[config.mk]
export PLATFORM = asap7
export DESIGN_NAME = wb_arbiter
export DESIGN_NICKNAME = d
export VERILOG_FILES = /design/src/rtl/wb_arbiter_pkg.sv /design/src/rtl/wb_arbiter_rr_arb2.sv /design/src/rtl/wb_arbiter.sv
export SDC_FILE = /design/constraint.sdc
export NUM_CORES = 1
export LEC_CHECK = 0
export ABC_AREA = 1
export BUFFER_PORTS_ARGS = -buffer_cell BUFx2_ASAP7_75t_R
export CAP_MARGIN = 20
export CORE_AREA = 1 1 16.4 16.6
export CORNER = TC
export CTS_BUF_LIST = BUFx8_ASAP7_75t_R
export DETAILED_ROUTE_END_ITERATION = 7
export DIE_AREA = 0 0 17.4 17.6
export MAX_ROUTING_LAYER = M5
export PLACE_DENSITY = 0.84
export SETUP_SLACK_MARGIN = 30.0
export SYNTH_ARGS = -nofsm -noshare
export SYNTH_HDL_FRONTEND = slang
export SYNTH_SLANG_ARGS = --single-unit
export TNS_END_PERCENT = 100
[constraint.sdc]
# times in ps, capacitances in fF
create_clock -name clk -period 430 [get_ports clk]
set_clock_uncertainty 20 [all_clocks]
set_input_delay 21.5 -clock clk [delete_from_list [all_inputs] [get_ports clk]]
set_output_delay 21.5 -clock clk [all_outputs]
set_load 0.5 [all_outputs]
[src/rtl/wb_arbiter_pkg.sv]
`default_nettype none
// ============================================================================
// Module      : wb_arbiter_pkg
// Description : Shared Wishbone widths, arbiter state encoding and the
//               two-way round-robin pick function.
// Revision    : 1.0 - initial release
// ============================================================================
package wb_arbiter_pkg;

    localparam int WB_DATA_LEN      = 32;
    localparam int VIRTUAL_ADDR_LEN = 32;

    typedef enum logic [1:0] {
        ST_IDLE  = 2'd0,
        ST_BUS   = 2'd1,
        ST_RESP  = 2'd2,
        ST_DRAIN = 2'd3
    } arb_state_e;

    // Winner id for two requesters: a lone request wins, a tie goes to the
    // requester that did not win last time.
    function automatic logic rr_pick(input logic i_req0, input logic i_req1,
                                     input logic i_last);
        rr_pick = (i_req0 & i_req1) ? ~i_last : ~i_req0;
    endfunction

endpackage
`default_nettype wire

[src/rtl/wb_arbiter_rr_arb2.sv]
`default_nettype none
// ============================================================================
// Module      : wb_arbiter_rr_arb2
// Description : Two-way round-robin grant. The grant is combinational from
//               the requests; the last-grant history updates only when the
//               parent actually takes the grant.
// Revision    : 1.0 - initial release
// ============================================================================
module wb_arbiter_rr_arb2 (
    input  logic clk,
    input  logic rstn,
    input  logic i_req0,
    input  logic i_req1,
    input  logic i_take,
    output logic o_grant_valid,
    output logic o_grant_id
);
    import wb_arbiter_pkg::*;

    logic r_last_grant;

    // Current winner from the live requests and the grant history.
    always_comb begin
        o_grant_valid = i_req0 | i_req1;
        o_grant_id    = rr_pick(i_req0, i_req1, r_last_grant);
    end

    // History resets to requester 1 so requester 0 wins the first tie.
    always_ff @(posedge clk or posedge rstn) begin
        if (rstn) begin
            r_last_grant <= 1'b1;
        end else if (i_take) begin
            r_last_grant <= o_grant_id;
        end
    end

endmodule
`default_nettype wire

[src/rtl/wb_arbiter.sv]
`default_nettype none
// ============================================================================
// Module      : wb_arbiter
// Description : Arbitrates two requesters onto one Wishbone classic master.
//               One outstanding transaction; every request (read or write)
//               returns exactly one response unless flushed; ack timeout
//               produces an error response.
// Revision    : 1.0 - initial release
// ============================================================================
module wb_arbiter #(
    parameter int WB_DATA_LEN      = wb_arbiter_pkg::WB_DATA_LEN,
    parameter int VIRTUAL_ADDR_LEN = wb_arbiter_pkg::VIRTUAL_ADDR_LEN,
    parameter int TIMEOUT_CYCLES   = 255
) (
    input  logic                        clk,
    input  logic                        rstn,
    input  logic                        flush,
    // requester 0 (LSU router)
    input  logic                        req_valid_0,
    output logic                        req_ready_0,
    input  logic                        req_we_0,
    input  logic [VIRTUAL_ADDR_LEN-1:0] req_adr_0,
    input  logic [WB_DATA_LEN-1:0]      req_dat_0,
    input  logic [WB_DATA_LEN/8-1:0]    req_sel_0,
    output logic                        resp_valid_0,
    input  logic                        resp_ready_0,
    output logic [WB_DATA_LEN-1:0]      resp_dat_0,
    output logic                        resp_err_0,
    // requester 1 (fetch / PTW)
    input  logic                        req_valid_1,
    output logic                        req_ready_1,
    input  logic                        req_we_1,
    input  logic [VIRTUAL_ADDR_LEN-1:0] req_adr_1,
    input  logic [WB_DATA_LEN-1:0]      req_dat_1,
    input  logic [WB_DATA_LEN/8-1:0]    req_sel_1,
    output logic                        resp_valid_1,
    input  logic                        resp_ready_1,
    output logic [WB_DATA_LEN-1:0]      resp_dat_1,
    output logic                        resp_err_1,
    // Wishbone master
    output logic                        wb_cyc_o,
    output logic                        wb_stb_o,
    output logic                        wb_we_o,
    output logic [VIRTUAL_ADDR_LEN-1:0] wb_adr_o,
    output logic [WB_DATA_LEN-1:0]      wb_dat_o,
    output logic [WB_DATA_LEN/8-1:0]    wb_sel_o,
    input  logic                        wb_ack_i,
    input  logic [WB_DATA_LEN-1:0]      wb_dat_i
);
    import wb_arbiter_pkg::*;

    localparam int c_SEL_W = WB_DATA_LEN / 8;
    localparam int c_CNT_W = (TIMEOUT_CYCLES > 1) ? $clog2(TIMEOUT_CYCLES) : 1;
    localparam logic [c_CNT_W-1:0] c_CNT_LAST = c_CNT_W'(TIMEOUT_CYCLES - 1);

    arb_state_e                  r_state;
    logic                        r_gid;
    logic                        r_we;
    logic [VIRTUAL_ADDR_LEN-1:0] r_adr;
    logic [WB_DATA_LEN-1:0]      r_dat;
    logic [c_SEL_W-1:0]          r_sel;
    logic                        r_cyc;
    logic [c_CNT_W-1:0]          r_cnt;
    logic                        r_resp_valid_0;
    logic                        r_resp_valid_1;
    logic [WB_DATA_LEN-1:0]      r_resp_dat;
    logic                        r_resp_err;

    logic w_grant_valid;
    logic w_grant_id;
    logic w_open;
    logic w_take;
    logic w_bus_done;
    logic w_resp_hs;

    // Requests are only offered in IDLE, never while flushing or in reset.
    assign w_open      = (r_state == ST_IDLE) & ~flush & ~rstn;
    assign w_take      = w_open & w_grant_valid;
    assign req_ready_0 = w_take & ~w_grant_id;
    assign req_ready_1 = w_take &  w_grant_id;

    // Bus cycle ends on ack, or on the last allowed cycle without ack.
    assign w_bus_done = wb_ack_i | (r_cnt == c_CNT_LAST);
    assign w_resp_hs  = (r_resp_valid_0 & resp_ready_0) | (r_resp_valid_1 & resp_ready_1);

    wb_arbiter_rr_arb2 u_rr_arb2 (
        .clk           (clk),
        .rstn          (rstn),
        .i_req0        (req_valid_0),
        .i_req1        (req_valid_1),
        .i_take        (w_take),
        .o_grant_valid (w_grant_valid),
        .o_grant_id    (w_grant_id)
    );

    // Transaction FSM: latch request, run one classic cycle, return response.
    always_ff @(posedge clk or posedge rstn) begin
        if (rstn) begin
            r_state        <= ST_IDLE;
            r_gid          <= 1'b0;
            r_we           <= 1'b0;
            r_adr          <= '0;
            r_dat          <= '0;
            r_sel          <= '0;
            r_cyc          <= 1'b0;
            r_cnt          <= '0;
            r_resp_valid_0 <= 1'b0;
            r_resp_valid_1 <= 1'b0;
            r_resp_dat     <= '0;
            r_resp_err     <= 1'b0;
        end else begin
            case (r_state)
                ST_IDLE: begin
                    if (w_take) begin
                        r_state <= ST_BUS;
                        r_gid   <= w_grant_id;
                        r_we    <= w_grant_id ? req_we_1  : req_we_0;
                        r_adr   <= w_grant_id ? req_adr_1 : req_adr_0;
                        r_dat   <= w_grant_id ? req_dat_1 : req_dat_0;
                        r_sel   <= w_grant_id ? req_sel_1 : req_sel_0;
                        r_cyc   <= 1'b1;
                        r_cnt   <= '0;
                    end
                end
                ST_BUS: begin
                    if (w_bus_done) begin
                        r_cyc <= 1'b0;
                        r_cnt <= '0;
                        // A flush coinciding with completion simply drops it.
                        if (flush) begin
                            r_state <= ST_IDLE;
                        end else begin
                            r_state        <= ST_RESP;
                            r_resp_dat     <= (wb_ack_i & ~r_we) ? wb_dat_i : '0;
                            r_resp_err     <= ~wb_ack_i;
                            r_resp_valid_0 <= ~r_gid;
                            r_resp_valid_1 <=  r_gid;
                        end
                    end else begin
                        r_cnt <= r_cnt + 1'b1;
                        if (flush) begin
                            r_state <= ST_DRAIN;
                        end
                    end
                end
                ST_DRAIN: begin
                    // Finish the abandoned cycle on the bus, report nothing.
                    if (w_bus_done) begin
                        r_state <= ST_IDLE;
                        r_cyc   <= 1'b0;
                        r_cnt   <= '0;
                    end else begin
                        r_cnt <= r_cnt + 1'b1;
                    end
                end
                ST_RESP: begin
                    if (flush | w_resp_hs) begin
                        r_state        <= ST_IDLE;
                        r_resp_valid_0 <= 1'b0;
                        r_resp_valid_1 <= 1'b0;
                        r_resp_dat     <= '0;
                        r_resp_err     <= 1'b0;
                    end
                end
                default: begin
                    r_state <= ST_IDLE;
                end
            endcase
        end
    end

    assign wb_cyc_o = r_cyc;
    assign wb_stb_o = r_cyc;
    assign wb_we_o  = r_we;
    assign wb_adr_o = r_adr;
    assign wb_dat_o = r_dat;
    assign wb_sel_o = r_sel;

    assign resp_valid_0 = r_resp_valid_0;
    assign resp_valid_1 = r_resp_valid_1;
    assign resp_dat_0   = r_resp_valid_0 ? r_resp_dat : '0;
    assign resp_dat_1   = r_resp_valid_1 ? r_resp_dat : '0;
    assign resp_err_0   = r_resp_valid_0 & r_resp_err;
    assign resp_err_1   = r_resp_valid_1 & r_resp_err;

endmodule
`default_nettype wire

==> impl_results.md, run 1 <==
* Outcome: complete, no violations
* Design area at between 150 and 200 um2
* Worst path required time at 452 ps
* Xor/xnor share of the synthesized area at 0.4297%
* Cell family with most CP delay: buffers and inverters
* WL/cell at 1.982 um
* Root Driver: BUFx8
* Total number of vias at approximately 11000
* Top cell by count, worst path: NOR2x2
* Net Sw Frac at between 40% and 50%
* Initial Util at 47.44%
* Rel. slew slack at about 31%
* Max cap viols at 0
* Pins Over Slew Limit at 0
* Final net count at approximately 1700
* Fmax at just under 3000 MHz
* HPWL after DPL at approximately 2.2 mm
* Logic gate share of total power at between 50% and 60%
* Final setup fails at 0
* Mean post-synth cell area at approximately 0.13 um2
* Synth top area cells: DFFASRHQNx1 40%, NOR2x1 15%, AO21x1 11%
* Total track usage at 17.22%
* Simple-gate share of the synthesized area at between 20% and 30%
* Die area at ~310 um2
* TNS Setup at 0 ps
* Critical-path top delay cell: DFFASRHQNx1
* WL final at about 3.3 mm
* Maximum VDD drop at between 5 and 6 mV
* Area share of fa/ha/maj cells after synthesis at 0%
* I/O pin total at between 300 and 400
* CP Data Arrival Time at between 300 and 400 ps
* Antenna-violating nets left at 0
* Setup crit start kind: flop
* Seq cells post-synth at around 120
* Seq/Total Area, Yosys at a little under 40%
* Slowest stage delay, CP at about 75 ps
* Area of placed instances at between 100 and 150 um2
* Iter 0 DRT Violations at 299
* P_sw at 0.8819 mW
* Library cells used by synthesis at 30
* 1st-pass router iterations at 4
* CP bufs+invs at 2
* Layout area overhead at 46.24%
* Min-delay worst type: input pin to async pin
* Syn Std Cell Area at ~110 um2
* Power Total at around 2.1 mW
* CTS max path bufs at 2
* # rows at 57
* Cell internal pwr at 1.218 mW
* Gr ovfl total at 0
* First-pass GRT wire length at approximately 5.2 mm
* Syn Inst Count at ~890
* Die Y at around 18 um
* CP Cell Sequence: INVx3, NOR2x2, NAND2x1, OAI21x1, BUFx3, AOI211x1, NOR2x2
* Clock Power Share at between 10% and 20%
* Share of the synthesized area in the top cell type at around two fifths
* Largest family of logic cells by synthesized area: simple AND/OR/NAND/NOR gates
* Hold WS at 1.731 ps
* Final hold violations at 0
* Period utilization at between 70% and 80%
* Lkg Pwr at approximately 110 nW
* Filler Cells Inserted at ~1000
* Compound-cell area share of the yosys netlist at between 20 and 25%
* Die width at about 17 um
* Core footprint at 236.0 um2
* Port Buffer Count at between 300 and 400
* Crit Path Class: flop to flop
* Clock transition at path regs at 16 ps
* Area leader, netlist: DFFASRHQNx1
* H-tree depth at 4
* CTS Buf Count at 17
* Sequential power share at between 30% and 40%
* Sink Count at approximately 120
* Gpl congestion at 0.6582
* Pwr dens at roughly 13000 mW/mm2
* Drt via density at around 6.4
* Setup Buffers After CTS at 0
* Layout cell share with drive strength beyond 1 at 42.20%
* Number of global-route vias before repair at approximately 11000
* Largest net degree at the start of global routing at around 70
* Worst setup EP type: flop
* TritonCTS clock tree: done
* Ys Warns at 1
* Drt drc at 0
* Worst skew pair latency at 62 ps
* Antenna diode count at 0
* Crit Path Max Fanout at 35
* Crit path time final at 339.4 ps
* RSZ-0062 raised after global routing: false
* Post_cts resized at 0
* Slew at the pin closest to its max-slew limit at 220.0 ps
-- power by group through the flow --
stage	combinational (mW)	sequential, mW	clock (mW)
floorplan	0.781	0.645	0
global placement	1.02	0.668	0
detailed placement	1.04	0.672	0
CTS	1.11	0.666	0.308
global route	1.18	0.678	0.318
finish	1.12	0.670	0.306
-- metal layers --
layer / up-vias / track usage, % / wire length [um]
M1: 4092 / - / -
M2: 5617 / 26.91 / 1033
M3: 1001 / 26.99 / 1626
M4: 168 / 6.455 / 528
M5: 0 / 4.510 / 161
M6: 0 / - / 0
M7: - / - / 0
-- registers in the layout (all words and copies together) (netlist names), 2 cells and up --
| name | flops |
|---|---|
| r_cnt | 8 |
| r_resp_dat | 32 |
| r_state | 2 |
| wb_adr_o | 32 |
| wb_dat_o | 32 |
| wb_sel_o | 4 |
-- cell type report --
type                    instances  area [um2]  area share, %
clock buffers                  18       3.149          1.923
clock inverters                14       1.268         0.7747
inverters                     131       5.890          3.598
multi-input cells             567       55.39          33.83
flip-flops and latches        117       44.35          27.09
well taps                     114       3.324          2.030
tie cells                     117       5.118          3.126
repair buffers                612       45.24          27.63
-- cells by family (layout without fill, tap and decap cells) --
kind of cell,after synthesis,count (layout)
other,1,117
flip-flops,117,117
AO/OA/AOI/OAI,241,241
AND/OR/NAND/NOR,323,323
buffers and inverters,201,775
XOR/XNOR,3,3
-- worst reg2reg max path: stages, from the launching register on --
cell and delay [ps]:
DFFASRHQNx1 75, INVx3 24, NOR2x2 21, NAND2x1 19, OAI21x1 24, BUFx3 62, AOI211x1 59, NOR2x2 15
-- cells in the mapped netlist (all sizes together) --
cell type and instances:
XOR2 3, NAND3 1, AND3 105, INV 131, OAI21 18, NOR3 1, OR4 1, AND2 3
AO21 142, AOI21 41, OR3 1, BUF 70, DFFASRHQN 117, TIEHI 1, AOI211 35, NAND2 20
OAI22 2, NOR2 191, OA21 3
-- final timing paths --
path	from	endpoint	slack [ps]	cells after the start
worst min register to register	wb_cyc_o	wb_cyc_o	38	1
worst max-delay path	r_state[0]	resp_valid_1	91	7
worst max register to register	r_state[0]	resp_valid_1	91	7
min in group clk	req_dat_0[31]	wb_dat_o[31]	8	5
worst min-delay path	rstn	r_state[0]	2	3
max in group asynchronous	rstn	wb_cyc_o	265	4
-- cell usage in the layout (no fill, tap or decap), types with 4 or more instances in the layout --
cell type | Yosys | final
INVx1 | 127 | 126
NAND2x1 | 18 | 18
AOI211x1 | 35 | 35
BUFx3 | 6 | 9
AO21x1 | 142 | 142
DFFASRHQNx1 | 117 | 117
INVx3 | 1 | 4
AOI21x1 | 41 | 41
BUFx6f | 1 | 5
BUFx8 | 0 | 18
TIEHIx1 | 1 | 117
OAI21x1 | 18 | 18
NOR2x1 | 186 | 186
INVx4 | 2 | 7
AND3x1 | 105 | 105
INVx6 | 0 | 4
BUFx2 | 55 | 597
NOR2x2 | 5 | 5
-- through the flow --
step                      utilization (%)  std cells  worst slack (ps)
final                               69.37       1690             90.61
after floorplan                         -       1002             120.6
after global placement              58.88       1379             105.5
after CTS                           69.37       1690             97.08
after detailed placement            58.88       1379             100.3
after global routing                69.37       1690             83.02
-- what timing repair did --
item | in CTS | in global routing
endpoints found under the setup margin | 0 | 0
hold buffers | 279 | 0
hold endpoints to repair | 171 | 0
Power figures use the tool's default switching activity.
==> run 2: changes to the inputs <==
==> constraint.sdc (replaced) <==
# times in ps, capacitances in fF
create_clock -name clk -period 290 [get_ports clk]
set_clock_uncertainty 20 [all_clocks]
set_input_delay 14.5 -clock clk [delete_from_list [all_inputs] [get_ports clk]]
set_output_delay 14.5 -clock clk [all_outputs]
set_load 0.5 [all_outputs]
==> run 2 against run 1 <==
Total power increased by 70%. Core utilization increased by 8.6 points. Global-route usage increased by 2.9 points. Via count increased by 12%. Die area unchanged. Combinational power increased by 86%. First-iteration DRC count increased by 6.4%. Non-clock buffer count increased by 111. Cell count increased by 6.6%. Critical path type unchanged.
==> impl_results.md, run 2 (synthesized netlist as in run 1, its figures left out) <==
* Routed wl M4 at a little over 600 um
* Slew at the pin closest to its max-slew limit at a little under 200 ps
* Max cap viols at 0
* Number of global-route vias before repair at between 10000 and 15000
* Layout area overhead at 64.44%
* Gpl congestion at between 0.6 and 0.7
* Commonest non-fill, non-tap cell in the layout: BUFx2
* Worst skew pair latency at about 62 ps
* Final hold violations at 0
* WL/cell at 2.309 um
* Critical-path top delay cell: DFFASRHQNx1
* Layout cell share with drive strength beyond 1 at 51.16%
* Worst setup EP type: flop
* Die width at approximately 17 um
* Antenna diode count at 0
* CP Data Arrival Time at between 300 and 400 ps
* Finished Core Util at roughly four fifths
* M3 wire len at 2.182 mm
* Die area at around 310 um2
* Filler Cells Inserted at roughly 800
* Pins Over Slew Limit at 0
* CTS Buf Count at 17
* Final cell count without fillers at about 1800
* Largest net degree at the start of global routing at 70
* Clock transition at path regs at 18 ps
* Worst slack, placed at 1.961 ps
* Rel. slew slack at between 30% and 40%
* Lkg Pwr at 146.3 nW
* Power Total at between 3 and 4 mW
* Port Buffer Count at between 300 and 400
* Total number of vias at ~12000
* M2 wire length at approximately 1.1 mm
* TNS Setup at 0 ps
* HPWL after DPL at around 2.2 mm
* Stages on the worst setup path at 7
* Crit path time final at ~290 ps
* Core footprint at about 240 um2
* First-pass GRT wire length at about 6.0 mm
* Most frequent cells in the layout: 612 x BUFx2, 141 x AO21x1, 120 x INVx1
* Min-delay worst type: input pin to flop
* TritonCTS clock tree: done
* Final worst slack at between 1.5 and 2 ps
* Hold_sp: req_sel_0[2]
* # rows at between 50 and 60
* Gr ovfl total at 0
* Outcome: complete, no violations
* Fmax at approximately 3500 MHz
* WL final at about 4.2 mm
* Worst path required time at 312 ps
* Root Driver: BUFx8
* Drt drc at 0
* I/O pin total at between 300 and 400
* CP Cell Sequence: NAND2x1, NOR2x1, AND2x6, BUFx12f, BUFx12f, AO21x2, OAI21x1
* CTS max path bufs at 2
* Antenna-violating nets left at 0
* Initial Util at a little under half
* Cell family with most CP delay: simple AND/OR/NAND/NOR gates
* Crit. Startpoint: r_state[1]
* CP bufs+invs at 2
* Design area at ~180 um2
* Hold WS at 2.053 ps
* Sink Count at 117
* Area of placed instances at 145.0 um2
* WHS Path Cells at 5
* Pwr dens at roughly 19000 mW/mm2
* Placed cell count at between 1000 and 1500
* Final net count at between 1500 and 2000
* Slowest stage delay, CP at between 70 and 80 ps
* Top cell by count, worst path: BUFx12f
* Crit Path Class: flop to flop
* Setup crit start kind: flop
* Maximum VDD drop at 10.59 mV
* Crit Path Max Fanout at 5
* Final setup fails at 0
* Total track usage at between 20 and 25%
* RSZ-0062 raised after global routing: true
* Origin of the critical flop-to-flop path: r_state[1]
* Die Y at 17.60 um
* Iter 0 DRT Violations at about 320
* Period utilization at between 90% and 100%
* Drt via density at a little under 7
* H-tree depth at 4
* Cell depth of the worst flop-to-flop path at 7
* 1st-pass router iterations at 4
[run 2: cell count changes in the layout (fill, tap and decap cells not counted), moves of 15 or more]
cell	previous run	this run
BUFx6f	5	25
BUFx2	597	612
NOR2x1	186	115
NOR2x2	5	76
BUFx3	9	51
BUFx12f	0	24
[run 2: path summary, 6_finish.rpt]
check                                    endpoint  slack, ps
max                                      wb_cyc_o          2
min in group asynchronous             wb_adr_o[6]         14
min                                   wb_sel_o[2]          2
max in group asynchronous  u_rr_arb2.r_last_grant        163
min reg2reg                              wb_cyc_o         40
max reg2reg                              wb_cyc_o          2
[run 2: where the power goes]
group          internal, mW  switching (mW)
logic                  1.06            1.01
clock network         0.223           0.223
registers             0.774           0.274
[run 2: metal layers]
layer  vias up  track usage, %  part of all wire, %
M4         248           5.739                   15
M7           -               -                    0
M5           0           5.982                  5.7
M6           0               -                    0
M2        6256           30.54                   27
M3        1333           33.13                   52
M1        4314               -                    -
[run 2: layout make-up]
type | count | area [um2] | share of cell area [%]
timing repair buffer | 723 | 60.61 | 32.92
tap | 114 | 3.324 | 1.806
multi-input combinational | 567 | 60.16 | 32.68
clock inverter | 15 | 1.502 | 0.8157
sequential | 117 | 44.35 | 24.09
inverter | 131 | 6.065 | 3.295
tie | 117 | 5.118 | 2.780
clock buffer | 17 | 2.974 | 1.616
[run 2: worst reg2reg max path, stage delays in order, from the launching register on]
cell,delay (ps)
DFFASRHQNx1,75
NAND2x1,30
NOR2x1,19
AND2x6,34
BUFx12f,23
BUFx12f,20
AO21x2,32
OAI21x1,16
[run 2: timing repair]
| item | in CTS | in global routing |
|---|---|---|
| hold buffers | 296 | 9 |
| gates resized for setup | 82 | 76 |
| gates cloned | 14 | 8 |
| endpoints found under the hold margin | 163 | 9 |
| setup endpoints to repair | 181 | 181 |
| setup buffers | 24 | 12 |
| pin swaps | 3 | 45 |
==> run 3: changes to the inputs <==
--- a/config.mk
+++ b/config.mk
@@ -8,13 +8,13 @@
 export ABC_AREA = 1
 export BUFFER_PORTS_ARGS = -buffer_cell BUFx2_ASAP7_75t_R
 export CAP_MARGIN = 20
-export CORE_AREA = 1 1 16.4 16.6
+export CORE_AREA = 1 1 15.8 16
 export CORNER = TC
 export CTS_BUF_LIST = BUFx8_ASAP7_75t_R
 export DETAILED_ROUTE_END_ITERATION = 7
-export DIE_AREA = 0 0 17.4 17.6
+export DIE_AREA = 0 0 16.8 17
 export MAX_ROUTING_LAYER = M5
-export PLACE_DENSITY = 0.84
+export PLACE_DENSITY = 0.86
 export SETUP_SLACK_MARGIN = 30.0
 export SYNTH_ARGS = -nofsm -noshare
 export SYNTH_HDL_FRONTEND = slang
==> constraint.sdc (replaced) <==
# times in ps, capacitances in fF
create_clock -name clk -period 360 [get_ports clk]
set_clock_uncertainty 20 [all_clocks]
set_input_delay 18 -clock clk [delete_from_list [all_inputs] [get_ports clk]]
set_output_delay 18 -clock clk [all_outputs]
set_load 0.5 [all_outputs]
==> run 3 against run 2 <==
Register-to-register slack better by 37 ps. Routed wire length is 16% lower. Critical path depth shrank 1. Critical path type unchanged. Critical endpoint is now wb_dat_o[1].
==> impl_results.md, run 3 (synthesized netlist as in run 1, its figures left out) <==
* Outcome: complete, no violations
* Total track usage at roughly a fifth
* Number of global-route vias before repair at 10710
* Rel. slew slack at approximately 46%
* # rows at between 50 and 60
* Root Driver: BUFx8
* Initial Util at 51.14%
* Crit. Startpoint: r_state[0]
* WL/cell at between 2 and 2.5 um
* Most frequent cells in the layout: 602 x BUFx2, 186 x NOR2x1, 142 x AO21x1
* CP Data Arrival Time at between 300 and 400 ps
* First-pass GRT wire length at ~5.4 mm
* RSZ-0062 raised after global routing: true
* Largest net degree at the start of global routing at 75
* Design area at roughly 160 um2
* Finished Core Util at between 70% and 80%
* H-tree depth at 4
* Final hold violations at 0
* Layout cell share with drive strength beyond 1 at 42.49%
* Final setup fails at 0
* Critical-path top delay cell: DFFASRHQNx1
* Iter 0 DRT Violations at between 300 and 400
* Worst path required time at between 300 and 400 ps
* Origin of the critical flop-to-flop path: r_state[0]
* Pwr dens at 15350 mW/mm2
* Crit path time final at ~320 ps
* Gpl congestion at roughly 0.66
* Total number of vias at ~11000
* Hold WS at roughly 2.6 ps
* Period utilization at 89.13%
* Worst setup EP type: flop
* Crit Path Class: flop to flop
* Port Buffer Count at roughly 320
* Antenna-violating nets left at 0
* Slew at the pin closest to its max-slew limit at approximately 170 ps
* CP bufs+invs at 1
* Gr ovfl total at 0
* WL final at 3.474 mm
* Lkg Pwr at ~110 nW
* Layout area overhead at 46.84%
* Final net count at ~1800
* Top cell by count, worst path: NOR2x1
* Clock transition at path regs at about 17 ps
* Maximum VDD drop at ~6.2 mV
* TNS Setup at 0 ps
* Crit Path Max Fanout at 74
* M2 wire length at 1.034 mm
* Drt drc at 0
* Antenna diode count at 0
* Slowest stage delay, CP at between 70 and 80 ps
* HPWL after DPL at ~2.1 mm
* TritonCTS clock tree: done
* Worst skew pair latency at approximately 63 ps
* CP Cell Sequence: NAND2x2, NOR2x1, AND2x2, BUFx10, NOR2x1, AO21x1
* 1st-pass router iterations at 4
* Min-delay worst type: input pin to flop
* Die area at between 200 and 300 um2
* Die width at around 17 um
* Setup crit start kind: flop
* CTS Buf Count at 17
* Area of placed instances at 139.2 um2
* Stages on the worst setup path at 6
* Hold_sp: req_adr_0[8]
* Fmax at a little over 3000 MHz
* Core footprint at 218.9 um2
* Max cap viols at 0
* Routed wl M4 at approximately 560 um
* I/O pin total at between 300 and 400
* Filler Cells Inserted at between 900 and 1000
* Commonest non-fill, non-tap cell in the layout: BUFx2
* Die Y at between 15 and 20 um
* Sink Count at roughly 120
* WHS Path Cells at 5
* Cell depth of the worst flop-to-flop path at 6
* Cell family with most CP delay: simple AND/OR/NAND/NOR gates
* Drt via density at 6.551
* M3 wire len at ~1.7 mm
* CTS max path bufs at 2
* Pins Over Slew Limit at 0
==> run 3: per-layer routing <==
layer / track usage (%) / share of wire, % / vias up
M6: - / 0 / 0
M5: 4.700 / 5.0 / 0
M1: - / - / 4109
M4: 6.284 / 16 / 167
M2: 30.51 / 30 / 5688
M7: - / 0 / -
M3: 30.39 / 49 / 1133
==> run 3: what timing repair did <==
item                                   CTS  global route
hold buffers                           282             2
resized for setup                        0             1
endpoints found under the hold margin  153             2
setup buffers                            0             2
setup endpoints to repair                0            16
==> run 3: path summary, 6_finish.rpt <==
path	endpoint	slack [ps]
setup / recovery	wb_dat_o[1]	39
hold / removal	wb_adr_o[8]	3
setup reg to reg	wb_dat_o[1]	39
hold reg to reg	u_rr_arb2.r_last_grant	41
max in group asynchronous	wb_dat_o[31]	172
min in group asynchronous	r_gid	18
==> run 3: area by class of cell <==
class	count	area, um2	area share (%)
Clock buffer	19	3.324	2.022
Clock inverter	12	0.9914	0.6031
Sequential cell	117	44.35	26.98
Tap cell	110	3.208	1.951
Inverter	131	5.890	3.583
Tie cell	117	5.118	3.113
Multi-Input combinational cell	567	55.45	33.73
Timing Repair Buffer	621	46.07	28.02
==> run 3: report_power, final <==
group	total [mW]	internal [mW]	switching [mW]
registers	0.804	0.623	0.180
logic	1.36	0.651	0.710
clock network	0.358	0.193	0.166
total	2.52	1.47	1.06
==> run 3: worst register-to-register path, stage delays in order (launching register included) <==
cell         delay (ps)
DFFASRHQNx1          79
NAND2x2              32
NOR2x1               25
AND2x2               35
BUFx10               42
NOR2x1               45
AO21x1               25
==> run 3: per-stage QoR <==
stage	std cells	power, mW	setup slack [ps]
floorplan	1002	1.703	50.63
detailed placement	1377	2.047	42.15
global placement	1377	2.023	50.20
finish	1694	2.523	39.13
global route	1694	2.614	27.06
CTS	1690	2.486	43.44
